==> src/rtl/regs_scan_if.sv <==
// Output stream of the register scanner: one {index, data} word per
// valid/ready handshake.
//
// Handshake: the master raises valid together with index/data and
// keeps all three stable until it sees ready at a rising edge while valid
// is high. That edge is the transfer. ready while valid is low has no
// effect, and the slave may drive ready without waiting for valid.
interface regs_scan_if #(
  parameter int ADDR_W = 5,
  parameter int DATA_W = 32
);
  logic              valid;
  logic              ready;
  logic [ADDR_W-1:0] index;
  logic [DATA_W-1:0] data;

  modport master (
    output valid,
    output index,
    output data,
    input  ready
  );

  modport slave (
    input  valid,
    input  index,
    input  data,
    output ready
  );
endinterface

==> src/rtl/regs_scan.sv <==
// Sequential read-out engine for the CPU register file. It owns one
// register-file read port. On start it walks first_reg..last_reg
// (inclusive) and reads one register per READ cycle. Each value is held
// as a snapshot and streamed as an {index, data} word over out_if.
module regs_scan #(
  parameter int REG_COUNT = 32,
  parameter int ADDR_W    = 5,
  parameter int DATA_W    = 32
) (
  input  logic              clk,
  input  logic              rst_n,
  input  logic              start,
  input  logic [ADDR_W-1:0] first_reg,
  input  logic [ADDR_W-1:0] last_reg,
  output logic              busy,
  output logic              done,
  output logic [ADDR_W-1:0] rf_read_reg,
  output logic              rf_read_en,
  input  logic [DATA_W-1:0] rf_read_data,
  regs_scan_if.master       out_if,
  output logic [1:0]        state_o
);

  localparam logic [1:0] S_IDLE = 2'd0;
  localparam logic [1:0] S_READ = 2'd1;
  localparam logic [1:0] S_SEND = 2'd2;
  localparam logic [1:0] S_DONE = 2'd3;

  // Highest legal index. The scan stops here even if last_reg is larger,
  // so cur never wraps.
  localparam logic [ADDR_W-1:0] LAST_IDX = ADDR_W'(REG_COUNT - 1);

  logic [1:0]        state_q,  state_d;
  logic [ADDR_W-1:0] cur_q,    cur_d;
  logic [ADDR_W-1:0] last_q,   last_d;
  logic [ADDR_W-1:0] rd_reg_q, rd_reg_d;
  logic              valid_q,  valid_d;
  logic [ADDR_W-1:0] index_q,  index_d;
  logic [DATA_W-1:0] data_q,   data_d;

  logic handshake;
  logic at_end;

  assign handshake = valid_q & out_if.ready;
  assign at_end    = (cur_q == last_q) || (cur_q == LAST_IDX);

  // Next-state and datapath decisions for the scan FSM.
  always_comb begin
    state_d  = state_q;
    cur_d    = cur_q;
    last_d   = last_q;
    rd_reg_d = rd_reg_q;
    valid_d  = valid_q;
    index_d  = index_q;
    data_d   = data_q;
    case (state_q)
      S_IDLE: begin
        if (start) begin
          cur_d  = first_reg;
          last_d = last_reg;
          if (first_reg <= last_reg) begin
            // The read address is registered ahead of READ, so the file
            // sees it in the same cycle that rf_read_en rises.
            rd_reg_d = first_reg;
            state_d  = S_READ;
          end else begin
            // Empty range: finish without emitting any word.
            state_d = S_DONE;
          end
        end
      end
      S_READ: begin
        // The file answers combinationally. Capturing here makes the held
        // word immune to later writes to the same register.
        data_d  = rf_read_data;
        index_d = cur_q;
        valid_d = 1'b1;
        state_d = S_SEND;
      end
      S_SEND: begin
        if (handshake) begin
          valid_d = 1'b0;
          if (at_end) begin
            state_d = S_DONE;
          end else begin
            cur_d    = cur_q + 1'b1;
            rd_reg_d = cur_q + 1'b1;
            state_d  = S_READ;
          end
        end
      end
      S_DONE: begin
        state_d = S_IDLE;
      end
      default: begin
        state_d = S_IDLE;
      end
    endcase
  end

  // State and datapath registers. Reset drops any in-flight word at once.
  always_ff @(posedge clk) begin
    if (!rst_n) begin
      state_q  <= S_IDLE;
      cur_q    <= '0;
      last_q   <= '0;
      rd_reg_q <= '0;
      valid_q  <= 1'b0;
      index_q  <= '0;
      data_q   <= '0;
    end else begin
      state_q  <= state_d;
      cur_q    <= cur_d;
      last_q   <= last_d;
      rd_reg_q <= rd_reg_d;
      valid_q  <= valid_d;
      index_q  <= index_d;
      data_q   <= data_d;
    end
  end

  assign busy        = (state_q != S_IDLE);
  assign done        = (state_q == S_DONE);
  assign rf_read_en  = (state_q == S_READ);
  assign rf_read_reg = rd_reg_q;
  assign state_o     = state_q;

  assign out_if.valid = valid_q;
  assign out_if.index = index_q;
  assign out_if.data  = data_q;

endmodule

==> src/flat_wrapper.sv <==
// flat-port wrapper written by rule: the top's interface ports become plain ports
module regs_scan_flat 
#(
  parameter int REG_COUNT = 32,
  parameter int ADDR_W    = 5,
  parameter int DATA_W    = 32
)
  (clk, rst_n, start, first_reg, last_reg, busy, done, rf_read_reg, rf_read_en, rf_read_data, state_o, out_if_valid, out_if_index, out_if_data, out_if_ready);
  regs_scan_if #(.ADDR_W(ADDR_W), .DATA_W(DATA_W)) out_if_i ();
  input  logic clk;
  input  logic rst_n;
  input  logic start;
  input  logic [ADDR_W-1:0] first_reg;
  input  logic [ADDR_W-1:0] last_reg;
  output logic busy;
  output logic done;
  output logic [ADDR_W-1:0] rf_read_reg;
  output logic rf_read_en;
  input  logic [DATA_W-1:0] rf_read_data;
  output logic [1:0] state_o;
  output wire logic [$bits(out_if_i.valid)-1:0] out_if_valid;
  output wire logic [$bits(out_if_i.index)-1:0] out_if_index;
  output wire logic [$bits(out_if_i.data)-1:0] out_if_data;
  input wire logic [$bits(out_if_i.ready)-1:0] out_if_ready;
  assign out_if_valid = out_if_i.valid;
  assign out_if_index = out_if_i.index;
  assign out_if_data = out_if_i.data;
  assign out_if_i.ready = out_if_ready;
  regs_scan #(.REG_COUNT(REG_COUNT), .ADDR_W(ADDR_W), .DATA_W(DATA_W)) u_core (.clk(clk), .rst_n(rst_n), .start(start), .first_reg(first_reg), .last_reg(last_reg), .busy(busy), .done(done), .rf_read_reg(rf_read_reg), .rf_read_en(rf_read_en), .rf_read_data(rf_read_data), .out_if(out_if_i), .state_o(state_o));
endmodule
==> config.mk <==
export PLATFORM = asap7
export DESIGN_NAME = regs_scan_flat
export DESIGN_NICKNAME = d
export VERILOG_FILES = /design/src/rtl/regs_scan_if.sv /design/src/rtl/regs_scan.sv /design/src/flat_wrapper.sv
export SDC_FILE = /design/constraint.sdc
export NUM_CORES = 1
export LEC_CHECK = 0
export BUFFER_PORTS_ARGS = -buffer_cell BUFx2_ASAP7_75t_R
export CAP_MARGIN = 10
export CORE_ASPECT_RATIO = 1.2
export CORE_UTILIZATION = 30
export CORNER = TC
export DETAILED_ROUTE_END_ITERATION = 8
export GPL_ROUTABILITY_DRIVEN = 0
export GPL_TIMING_DRIVEN = 1
export PLACE_DENSITY = 0.54
export SYNTH_ARGS = -nofsm -noshare
export SYNTH_HDL_FRONTEND = slang
export SYNTH_SLANG_ARGS = --single-unit
==> constraint.sdc <==
# times in ps, capacitances in fF
create_clock -name clk -period 360 [get_ports clk]
set_input_delay 108 -clock clk [delete_from_list [all_inputs] [get_ports clk]]
set_output_delay 108 -clock clk [all_outputs]
set_load 1 [all_outputs]
* Yosys cells after proc, flatten, opt, wreduce, memory -nomap -nowiden
Index checks and enable logic that the tools add are counted.
** Storage, ports and cells
- Input bits :: 46
- Logic and storage cells :: 43
- Register bits :: 55
** Operators by class
- Add/subtract/negate cells :: 1
- Reduce and logical (&&, ||, !) cells :: 10
- Eq/ne operators :: 9
- $lt $le $gt $ge :: 1
- Bitwise gates (word level) :: 1
- Mux-type cells :: 14
** Operators with widths (number)
- two-way mux 5 bit :: 5
- one-hot mux 5 bit (2 select lines) :: 2
- two-way mux 2 bit :: 4
- one-hot mux 2 bit (4 select lines) :: 1
- AND reduction 2 bit :: 3
- nonzero test 2 bit :: 3
- adder 5 x 1 -> 5 bit (second input constant) :: 1
- equality test 5 bit :: 1
- equality test 5 bit (second input constant) :: 1
- <= comparator 5 bit :: 1
- AND reduction 5 bit :: 1
- equality test 2 bit (second input constant) :: 2
- != test 2 x 1 -> 1 bit (second input constant) :: 2
- != test 2 bit (second input constant) :: 2
- AND reduction 4 bit :: 1
- equality test 2 x 1 -> 1 bit (second input constant) :: 1
- logical NOT 2 bit :: 1
- one-hot mux 1 bit (2 select lines) :: 1
- bitwise AND 1 bit :: 1
- logical OR 1 bit :: 1
- two-way mux 1 bit :: 1

* Longest topological paths before layout
Gate-level depths: netlist of run 1.
- Word-level depth :: 5
- Depth in mapped cells :: 8

* Worst setup path after synthesis of run 1
No wires, ideal clock.
- Path type :: input to register
- Start point :: input out_if_ready
- End point :: register u_core.rd_reg_q[4] (netlist: u_core.rf_read_reg[4])
- Stages on the path :: 7
- Data arrival time :: 264.8 ps
- Setup slack :: 75.0 ps
- Buffers on the path :: 1
- Cells stage by stage :: INVx1 OR3x1 AO21x1 AO221x1 BUFx6f NAND2x1 OA211x2
** On the way
- Longest elaborated chain between the ends :: 3
** RTL lines
- start: declaration :: line flat_wrapper.sv:24 : input wire logic [$bits(out_if_i.ready)-1:0] out_if_ready;
- bitwise AND 1 bit :: line regs_scan.sv:44 : assign handshake = valid_q & out_if.ready;
- != test 2 x 1 -> 1 bit (no source line)
- AND reduction 5 bit (no source line)
- end signal: assignment :: line regs_scan.sv:115 : rd_reg_q <= rd_reg_d;
- end: declaration :: line regs_scan.sv:36 : logic [ADDR_W-1:0] rd_reg_q, rd_reg_d;
Every way passes these cells.
A chain may end at the register's enable or synchronous reset.

* Worst setup path in the final report of run 1
- Start point :: register u_core.state_q[0] (netlist: u_core.state_o[0])
- End point :: output done
** On the way
- Longest elaborated chain between the ends :: 1
** RTL lines
- start: declaration :: line regs_scan.sv:33 : logic [1:0] state_q, state_d;
- start signal: assignment :: line regs_scan.sv:112 : state_q <= state_d;
- equality test 2 bit :: line regs_scan.sv:123 : assign done = (state_q == S_DONE);
- end: declaration :: line flat_wrapper.sv:16 : output logic done;
Every way passes these cells.

==> results of run 1 <==
## cell type report
| type | instances | area, sq um | area share |
|---|---|---|---|
| clock buffer | 8 | 0.816 | 0.0180 |
| multi-input combinational | 154 | 16.2 | 0.357 |
| inverter | 58 | 2.54 | 0.0560 |
| tap | 88 | 2.57 | 0.0567 |
| timing repair buffer | 97 | 7.13 | 0.157 |
| sequential | 55 | 16.0 | 0.354 |
## cells in the final DEF (no fill, tap or decap)
cell type	count
OAI21x1_ASAP7_75t_R	2
BUFx4f_ASAP7_75t_R	2
BUFx2_ASAP7_75t_R	94
OR5x1_ASAP7_75t_R	1
XOR2x2_ASAP7_75t_R	5
OA21x2_ASAP7_75t_R	2
AND2x2_ASAP7_75t_R	5
AOI21x1_ASAP7_75t_R	2
AO21x1_ASAP7_75t_R	9
DFFHQNx1_ASAP7_75t_R	55
AND3x1_ASAP7_75t_R	3
OR3x1_ASAP7_75t_R	38
OA31x2_ASAP7_75t_R	1
INVx1_ASAP7_75t_R	58
AO221x1_ASAP7_75t_R	1
OR2x2_ASAP7_75t_R	2
BUFx4_ASAP7_75t_R	5
XNOR2x2_ASAP7_75t_R	1
NOR2x1_ASAP7_75t_R	3
BUFx3_ASAP7_75t_R	4
OAI22x1_ASAP7_75t_R	2
NAND2x1_ASAP7_75t_R	20
AO22x1_ASAP7_75t_R	1
AOI211x1_ASAP7_75t_R	1
OA211x2_ASAP7_75t_R	54
XOR2x1_ASAP7_75t_R	1
## worst paths after layout
path	startpoint	to	slack (ps)	cells after the start
worst min register to register	u_core.out_if.valid	u_core.out_if.valid	72	3
worst max-delay path	u_core.state_o[0]	done	20	3
worst min-delay path	u_core.out_if.valid	u_core.out_if.valid	72	3
worst max register to register	u_core.cur_q[4]	u_core.rf_read_reg[1]	47	6
## layer usage
metal	up-vias	track usage	part of all wire
M7	-	0	0
M6	0	0	0
M5	0	0.0278	0.073
M4	65	0.0155	0.065
M3	147	0.113	0.46
M2	1437	0.124	0.40
M1	1129	-	-
## stage by stage
step	utilization	cells	setup slack [ps]	cell area, sq um	hold WS, ps
detailed placement	0.373	452	35.4	44.5	73.7
finish	0.379	460	19.8	45.3	71.8
global route	0.379	460	4.89	45.3	73.6
global placement	0.373	452	37.3	44.5	72.3
CTS	0.379	460	16.9	45.3	72.9
floorplan	-	289	75.0	36.5	72.1
## power by group through the flow
stage / registers [uW] / logic (uW) / clock network (uW)
CTS: 220 / 119 / 96.8
detailed placement: 228 / 118 / 0
global route: 222 / 124 / 102
finish: 220 / 118 / 93.5
global placement: 228 / 118 / 0
floorplan: 226 / 89.0 / 0
## cells by family after synthesis
| family | Yosys count | share of synthesized area |
|---|---|---|
| and+or+nand+nor | 72 | 0.173 |
| xor gates and xnor gates | 7 | 0.0311 |
| buffers and inverters | 80 | 0.118 |
| DFF | 55 | 0.439 |
| AOI/OAI and AO/OA | 75 | 0.239 |
## worst max-delay path, delay by kind of cell (launching register included)
| family | cells | cell delay, ps |
|---|---|---|
| buf+inv | 2 | 83 |
| flops | 1 | 65 |
| simple gates | 1 | 23 |
==> results.txt, run 1 <==
----------------------------------------------------
[Final layout]
  Flip-flop count of the largest register, all copies and words added ... 32
  # diodes ... 0
  Fillers ... 626
  Count of nets after finishing ... ~420
  Area growth from synthesis to final layout ... 24.0%
  Share of final-layout standard cells stronger than drive strength 1 ... 0.470

[CTS]
  Maximum root-to-sink buffer count ... 2
  CTS Buf Count ... 5
  Resized Gates After CTS ... 0
  CTS hold repair buffers ... 0
  CTS tree ... done
  Maximum level of the CTS H-tree ... 2
  Clock slew at reported path FFs ... 30 ps
  # Post-CTS Setup Buffers ... 0
  Clock root buffer ... BUFx4_ASAP7_75t_R
  Latest clock arrival within the worst-skew pair ... 60 ps
  Number of sinks handled by clock tree synthesis ... 55

[Pwr]
  Fraction of power spent switching nets ... 0.284
  Net Switching ... 123 uW
  Internal power consumption ... 309 uW
  Power, Total ... 431 uW
  Largest vdd supply drop ... 2.34 mV
  Clock network fraction of design power ... 0.217
  Sequential cell fraction of total power ... 0.511
  Power per cell area ... 9530 nW/um^2
  Power share of the combinational group ... 0.273
  Static leakage ... 0.0387 uW

[Drt]
  Routed length on M3 ... 369 microns
  Drt first-iter violations ... 46
  WL M2 ... 324 microns
  Residual antenna-violating net count after detailed routing ... 0
  Number of detailed-routing iterations run before antenna repair ... 3
  WL M4 ... 52 microns
  Drt wl/cell ... 1.75 microns
  Post-detailed-routing wire length ... 806 microns
  Number of DRC violations after detailed routing ... 0
  Total via count in the routed design ... approximately 2.8k
  Average via count per standard cell ... 6.04

[Critical path]
  Critical-path cell list ... BUFx3 -> NOR2x1 -> BUFx2
  Sort of element at the end of the critical path ... output pin
  Delay contributed by the slowest stage of the critical path ... 65 ps
  Critical path peak fanout ... 39
  WS Path Type ... reg2out
  Critical path launch point type ... register
  Arrival @ worst endpoint ... 232 ps
  Required time worst endpoint ... 252 ps
  Worst path slowest cell ... DFFHQNx1_ASAP7_75t_R

[Synthesis]
  Mean instance size in the synthesized netlist ... approximately 0.13 sq um
  Synthesized instance count ... about 290
  Most frequent cell after synthesis ... INVx1_ASAP7_75t_R
  Async set or reset register ratio after synthesis ... 0
  Unique cell type count in the Yosys netlist ... 25
  Synth Net Count ... about 340
  Top FF cell, synth ... DFFHQNx1_ASAP7_75t_R
  Netlist area before placement ... 36.5 sq um
  Register area share after synthesis ... 0.439
  Synth top area share ... 0.439
  Main area contributors after synthesis ... DFFHQNx1_ASAP7_75t_R (44%), OA211x2_ASAP7_75t_R (17%), OR3x1_ASAP7_75t_R (9.1%), INVx1_ASAP7_75t_R (6.9%), NAND2x1_ASAP7_75t_R (4.8%)
  Count of state elements after synthesis ... 55
  Yosys warning total ... 1
  Most area-hungry cell type in the Yosys netlist ... DFFHQNx1_ASAP7_75t_R
  Most instantiated cells after synthesis ... INVx1_ASAP7_75t_R (58), DFFHQNx1_ASAP7_75t_R (55), OA211x2_ASAP7_75t_R (54)

[Floorplan]
  I/O pin count ... 94
  Total core area ... 119 sq um
  Die extent in x ... 12.1 microns
  # rows ... 44
  Die area ... approximately 170 sq um
  DIE HEIGHT ... 14.1 microns
  Initial Util ... 0.306

[Timing]
  Crit path time final ... 340 ps
  Max-slew violation total from the final report ... 0
  Period utilisation layout ... 0.945
  Sum Neg Setup Slack ... 0 ps
  Highest clock rate ... 2940 MHz
  Final setup violation count ... 0
  Worst-case headroom to the max-slew limit ... 0.473
  Unrepaired setup endpoints after global routing ... no
  Worst Max-Slew Pin Slew ... 169 ps
  Final clock skew ... around 4.5 ps
  Hold Vio Cnt, Final ... 0

[Place]
  Estimated wirelength of the detail-placed design ... 584 microns
  Number of buffers added on ports ... 93

[Hold path]
  Type of the worst min-delay path ... reg2reg

[Global routing]
  Total overflow reported by the global router ... 0
  Number of global-route vias before repair ... 2655
  Largest net degree at the start of global routing ... 56
  Wire length of the first global-routing pass ... 1250 microns
  Global Route Usage Sum ... 0.0574

[Outcome]
  Run status ... completed

[Run]
  Max Cap Viol ... 0

----------------------------------------------------
Power figures use the tool's default switching activity.
==> inputs of run 2 (changes only) <==
- REMOVE_ABC_BUFFERS: not set -> 1
==> run 2 against run 1 <==
Against the previous run:
- via count grew 1.7%
- flip-flop and latch count is the same
- critical path depth is the same
- non-clock buffer count grew 1
- worst hold slack gained 0.96 ps
- first-iteration DRC count grew 96%
- cell count grew 0.22%
- sequential power is essentially flat
- clock skew shrank 0.70 ps
- critical path type unchanged
==> results.txt, run 2 (synthesis gave the netlist of run 1 again) <==
----------------------------------------------------
[Outcome]
  Run status ... completed

[Run]
  Max Cap Viol ... 0 (unchanged)

[Floorplan]
  Die extent in x ... 12.1 microns (unchanged)
  Total core area ... 119 sq um (unchanged)
  Initial Util ... 0.306 (unchanged)
  # rows ... 44 (unchanged)
  Die area ... 170 sq um (unchanged)
  I/O pin count ... 94 (unchanged)
  DIE HEIGHT ... 14.1 microns (unchanged)

[Pwr]
  Power share of the combinational group ... 0.272 (about the same)
  Net Switching ... 123 uW (+0.53%)
  Largest vdd supply drop ... 2.46 mV (+5.1%)
  Sequential cell fraction of total power ... 0.503 (-0.008)
  Static leakage ... 0.0391 uW (+1.0%)
  Clock network fraction of design power ... 0.225 (+0.008)
  Fraction of power spent switching nets ... 0.282 (-0.00211)
  Internal power consumption ... 314 uW (+1.6%)
  Power per cell area ... 9610 nW/um^2 (+0.86%)

[Global routing]
  Largest net degree at the start of global routing ... 56 (unchanged)
  Total overflow reported by the global router ... 0 (unchanged)
  Global Route Usage Sum ... 0.0592 (+0.00175)
  Number of global-route vias before repair ... 2820 (+6.2%)
  Wire length of the first global-routing pass ... 1310 microns (+4.5%)

[CTS]
  # Post-CTS Setup Buffers ... 0 (unchanged)
  CTS hold repair buffers ... 0 (unchanged)
  Maximum level of the CTS H-tree ... 2 (unchanged)
  Clock slew at reported path FFs ... 28 ps (-3 ps)
  Maximum root-to-sink buffer count ... 2 (unchanged)
  Number of sinks handled by clock tree synthesis ... 55 (unchanged)
  Clock root buffer ... BUFx4_ASAP7_75t_R
  CTS tree ... done
  CTS Buf Count ... 5 (unchanged)
  Latest clock arrival within the worst-skew pair ... 59 ps (about the same)
  Resized Gates After CTS ... 0 (unchanged)

[Hold path]
  Hold Path Stages ... 3 (unchanged)
  Min-delay src ... u_core.out_if.valid
  Type of the worst min-delay path ... reg2reg
  Sink of the worst hold path ... u_core.out_if.valid

[Timing]
  Worst-case headroom to the max-slew limit ... 0.499 (+0.0262)
  Final setup violation count ... 0 (unchanged)
  Highest clock rate ... 3200 MHz (+8.9%)
  Period utilisation layout ... 0.868 (-0.0772)
  Final clock skew ... 3.84 ps (-0.700 ps)
  Sum Neg Setup Slack ... 0 ps (unchanged)
  Unrepaired setup endpoints after global routing ... no
  Crit path time final ... 312 ps (-27.8 ps)
  Max-slew violation total from the final report ... 0 (unchanged)
  Minimum setup slack in the final design ... 47.6 ps (+27.8 ps)
  Worst Max-Slew Pin Slew ... 160 ps (-8.38 ps)
  Hold Vio Cnt, Final ... 0 (unchanged)

[Drt]
  Post-detailed-routing wire length ... 812 microns (+0.74%)
  Residual antenna-violating net count after detailed routing ... 0 (unchanged)
  Drt first-iter violations ... 90 (+96%)
  Number of detailed-routing iterations run before antenna repair ... 2 (-1)
  Total via count in the routed design ... 2826 (+1.7%)
  Routed length on M3 ... 356 microns (-3.5%)
  Number of DRC violations after detailed routing ... 0 (unchanged)
  Drt wl/cell ... 1.76 microns (+0.53%)
  WL M2 ... 336 microns (+3.7%)
  WL M4 ... 78 microns (+50%)
  Average via count per standard cell ... 6.13 (+1.5%)

[Critical path]
  Reg2reg end ... u_core.rf_read_reg[1]
  Sort of element at the end of the critical path ... output pin
  Arrival @ worst endpoint ... 204 ps (-28 ps)
  Number of cells on the worst reg-to-reg path ... 6 (unchanged)
  Critical register-to-register path startpoint ... u_core.cur_q[1]
  Critical path peak fanout ... 4 (-90%)
  WS Path Type ... reg2out
  Required time worst endpoint ... 252 ps (about the same)
  Worst setup slack for register-to-register paths ... 55 ps (+7 ps)
  Critical path launch point type ... register

[Place]
  Number of buffers added on ports ... 93 (unchanged)
  Estimated wirelength of the detail-placed design ... 572 microns (-2.1%)
  Cell Area, Placed ... 44.6 sq um (+0.33%)
  Setup slack after placement ... 34.0 ps (-1.39 ps)

[Final layout]
  Cell area after layout ... 45.5 sq um (+0.42%)
  Count of nets after finishing ... 418 (+0.24%)
  Area of the multi-input gates ... 16.2 sq um (unchanged)
  # diodes ... 0 (unchanged)
  Final cell utilization of the core ... 0.381 (+0.00159)
  Share of final-layout standard cells stronger than drive strength 1 ... 0.472 (+0.00142)
  Most common cell after layout, fill and taps aside ... BUFx2_ASAP7_75t_R
  Sequential cell area ... 16.0 sq um (unchanged)
  Most frequent cells in the layout ... BUFx2_ASAP7_75t_R (95), INVx1_ASAP7_75t_R (58), DFFHQNx1_ASAP7_75t_R (55)
  Area growth from synthesis to final layout ... 24.5%
  Fillers ... 619 (-1.1%)
  Flip-flop count of the largest register, all copies and words added ... 32 (unchanged)

----------------------------------------------------
## run 2: cell count changes in the layout (fill, tap and decap cells not counted)
cell	before	now
BUFx2_ASAP7_75t_R	94	95
BUFx10_ASAP7_75t_R	0	1
BUFx6f_ASAP7_75t_R	0	1
BUFx4f_ASAP7_75t_R	2	0
## run 2: stage by stage
step           total power, uW  hold slack, ps  std cells
4_1_cts                    443            74.2        461
5_1_grt                    455            75.1        461
3_5_place_dp               348            74.4        453
6_report                   437            72.8        461
3_3_place_gp               348            73.3        453
2_1_floorplan              306            72.1        267
## run 2: worst max path at each step
stage	slack (ps)	cells past startpoint	from	end
after detailed placement	34	7	first_reg[3]	u_core.rf_read_reg[1]
after global routing	37	2	u_core.state_o[1]	state_o[1]
final	48	3	u_core.state_o[0]	rf_read_en
after global placement	37	7	first_reg[3]	u_core.rf_read_reg[1]
after floorplan	-3	2	u_core.state_o[0]	rf_read_en
after CTS	44	2	u_core.state_o[1]	state_o[1]
## run 2: routing by layer
| metal | GRT usage | vias up | part of all wire |
|---|---|---|---|
| M3 | 0.110 | 148 | 0.44 |
| M1 | - | 1131 | - |
| M7 | 0 | - | 0 |
| M5 | 0.0226 | 0 | 0.049 |
| M4 | 0.0220 | 46 | 0.096 |
| M2 | 0.135 | 1501 | 0.41 |
| M6 | 0 | 0 | 0 |
## run 2: power groups by stage
stage | Clock [uW] | Combinational (uW) | Sequential [uW]
3_5_place_dp | 0 | 120 | 228
2_1_floorplan | 0 | 76.7 | 229
6_report | 98.3 | 119 | 220
4_1_cts | 103 | 121 | 220
3_3_place_gp | 0 | 120 | 228
5_1_grt | 107 | 127 | 221
## run 2: critical path, cell delays in order (launching register included)
cell	delay [ps]
DFFHQNx1_ASAP7_75t_R	69
INVx1_ASAP7_75t_R	24
AND2x2_ASAP7_75t_R	30
BUFx2_ASAP7_75t_R	22
## run 2: area by class of cell
class,instances,area share
inverter,58,0.0558
timing repair buffer,98,0.160
sequential,55,0.353
multi-input combinational,154,0.356
clock buffer,8,0.0189
tap,88,0.0564
==> inputs of run 3 (changes only) <==
- CORE_UTILIZATION: 30 -> 52
- PLACE_DENSITY: 0.54 -> 0.83
==> run 3 against run 2 <==
Against the previous run:
- combinational power about the same
- core utilization increased by 28 points
- cell count fell by 4.6%
- sequential power barely moved
- die area shrank 37%
- register-to-register slack got worse by 17 ps
- non-clock buffer count grew 1
- sequential share of layout area is 0.35 points higher
- global-route usage increased by 2.6 points
- fmax fell by 8.1%
- routed wire length fell by 7.5%
- critical path type unchanged
- largest cell class unchanged
- highest routed layer unchanged
==> results.txt, run 3 (synthesis gave the netlist of run 1 again) <==
----------------------------------------------------
[Outcome]
  Run status ... completed

[Pwr]
  Power per cell area ... 9900 nW/um^2 (+3.0%)
  Net Switching ... 127 uW (+2.8%)
  Fraction of power spent switching nets ... 0.284 (+0.00230)
  Internal power consumption ... 319 uW (+1.7%)
  Power share of the combinational group ... 0.264 (-0.008)
  Static leakage ... 0.0394 uW (+0.61%)
  Clock network fraction of design power ... 0.243 (+0.018)
  Sequential cell fraction of total power ... 0.493 (-0.010)
  Largest vdd supply drop ... 2.60 mV (+5.5%)

[Final layout]
  Fillers ... 408 (-34%)
  # diodes ... 0 (unchanged)
  Flip-flop count of the largest register, all copies and words added ... 32 (unchanged)
  Final cell utilization of the core ... 0.663 (+0.282)
  Count of nets after finishing ... 419 (+0.24%)
  Most common cell after layout, fill and taps aside ... BUFx2_ASAP7_75t_R
  Area growth from synthesis to final layout ... 23.2%
  Most frequent cells in the layout ... BUFx2_ASAP7_75t_R (98), INVx1_ASAP7_75t_R (58), DFFHQNx1_ASAP7_75t_R (55)
  Share of final-layout standard cells stronger than drive strength 1 ... 0.473 (+0.00141)

[Global routing]
  Wire length of the first global-routing pass ... 1200 microns (-8.4%)
  Number of global-route vias before repair ... 2748 (-2.6%)
  Largest net degree at the start of global routing ... 37 (-34%)
  Global Route Usage Sum ... 0.0855 (+0.0263)
  Total overflow reported by the global router ... 0 (unchanged)

[CTS]
  Maximum level of the CTS H-tree ... 2 (unchanged)
  # Post-CTS Setup Buffers ... 0 (unchanged)
  Clock slew at reported path FFs ... 49 ps (+21 ps)
  CTS hold repair buffers ... 0 (unchanged)
  Resized Gates After CTS ... 0 (unchanged)
  CTS tree ... done
  CTS Buf Count ... 5 (unchanged)
  Latest clock arrival within the worst-skew pair ... 59 ps (about the same)
  Number of sinks handled by clock tree synthesis ... 55 (unchanged)
  Clock root buffer ... BUFx2_ASAP7_75t_R
  Maximum root-to-sink buffer count ... 2 (unchanged)

[Place]
  Number of buffers added on ports ... 93 (unchanged)
  Estimated wirelength of the detail-placed design ... 557 microns (-2.6%)
  Setup slack after placement ... 34.3 ps (+0.256 ps)

[Critical path]
  Critical path launch point type ... register
  Number of cells on the worst reg-to-reg path ... 6 (unchanged)
  Worst setup slack for register-to-register paths ... 38 ps (-17 ps)
  Critical register-to-register path startpoint ... u_core.cur_q[4]
  WS Path Type ... reg2out
  Critical path peak fanout ... 17 (+13)
  Required time worst endpoint ... 252 ps (about the same)
  Sort of element at the end of the critical path ... output pin
  Arrival @ worst endpoint ... 232 ps (+27 ps)
  Reg2reg end ... u_core.rf_read_reg[1]

[Timing]
  Final setup violation count ... 0 (unchanged)
  Unrepaired setup endpoints after global routing ... no
  Minimum setup slack in the final design ... 20.1 ps (-27.5 ps)
  Worst-case headroom to the max-slew limit ... 0.732 (+0.233)
  Highest clock rate ... 2940 MHz (-8.1%)
  Final clock skew ... 5.44 ps (+1.59 ps)
  Worst Max-Slew Pin Slew ... 85.8 ps (-74.5 ps)
  Max-slew violation total from the final report ... 0 (unchanged)
  Worst hold slack after final layout ... 70.5 ps (-2.24 ps)
  Crit path time final ... 340 ps (+27.5 ps)
  Hold Vio Cnt, Final ... 0 (unchanged)
  Period utilisation layout ... 0.944 (+0.0763)

[Run]
  Max Cap Viol ... 0 (unchanged)

[Floorplan]
  # rows ... 33 (-25%)
  Die extent in x ... 9.65 microns (-20%)
  Die area ... 108 sq um (-37%)
  I/O pin count ... 94 (unchanged)
  DIE HEIGHT ... 11.2 microns (-21%)
  Initial Util ... 0.538 (+0.232)
  Total core area ... 67.8 sq um (-43%)

[Drt]
  Post-detailed-routing wire length ... 751 microns (-7.5%)
  Number of detailed-routing iterations run before antenna repair ... 4 (+2)
  Average via count per standard cell ... 6.54 (+6.7%)
  Total via count in the routed design ... 2877 (+1.8%)
  Drt first-iter violations ... 77 (-14%)
  Residual antenna-violating net count after detailed routing ... 0 (unchanged)
  Drt wl/cell ... 1.71 microns (-3.1%)
  Number of DRC violations after detailed routing ... 0 (unchanged)

[Hold path]
  Min-delay src ... u_core.out_if.valid
  Hold Path Stages ... 3 (unchanged)
  Sink of the worst hold path ... u_core.out_if.valid
  Type of the worst min-delay path ... reg2reg

----------------------------------------------------
## run 3: worst max-delay path, cell delays in order, from the launching register on
cell and delay [ps]:
DFFHQNx1_ASAP7_75t_R 67, INVx1_ASAP7_75t_R 21, AND2x2_ASAP7_75t_R 50, BUFx2_ASAP7_75t_R 32
## run 3: through the flow
stage	total power, uW	cell area, sq um	cells	setup TNS [ps]
finish	446	45.0	440	0
CTS	447	45.0	440	0
detailed placement	346	44.0	432	0
floorplan	306	34.8	267	-4.38
global placement	345	44.0	432	0
global route	459	45.0	440	0
## run 3: how the worst max path moves through the flow
| stage | start | end | slack (ps) | depth (start not counted) |
|---|---|---|---|---|
| 2_1_floorplan | u_core.state_o[0] | rf_read_en | -3 | 2 |
| 3_3_place_gp | first_reg[3] | u_core.rf_read_reg[1] | 39 | 7 |
| 3_5_place_dp | first_reg[3] | u_core.rf_read_reg[1] | 34 | 7 |
| 4_1_cts | u_core.state_o[1] | rf_read_en | 21 | 2 |
| 5_1_grt | u_core.state_o[0] | rf_read_en | 10 | 3 |
| 6_report | u_core.state_o[0] | rf_read_en | 20 | 3 |
## run 3: final cells by class
cell class | instances | area (sq um) | share of cell area
clock buffers | 7 | 0.919 | 0.0204
clock inverters | 1 | 0.102 | 0.00227
inverters | 58 | 2.54 | 0.0564
multi-input cells | 154 | 16.2 | 0.360
flip-flops and latches | 55 | 16.0 | 0.356
well taps | 66 | 1.92 | 0.0428
repair buffers | 99 | 7.30 | 0.162
## run 3: per-layer routing
metal  vias up  routed length [microns]  track usage
M5           0                       36       0.0276
M4          40                      117       0.0360
M3         206                      328        0.162
M2        1498                      270        0.193
M7           -                        0            0
M6           0                        0            0
M1        1133                        -            -
## run 3: power by group through the flow
stage / registers, uW / logic (uW) / clock network, uW
after floorplan: 229 / 76.7 / 0
after global placement: 228 / 117 / 0
after detailed placement: 228 / 118 / 0
after CTS: 220 / 118 / 109
after global routing: 221 / 124 / 113
final: 220 / 118 / 108
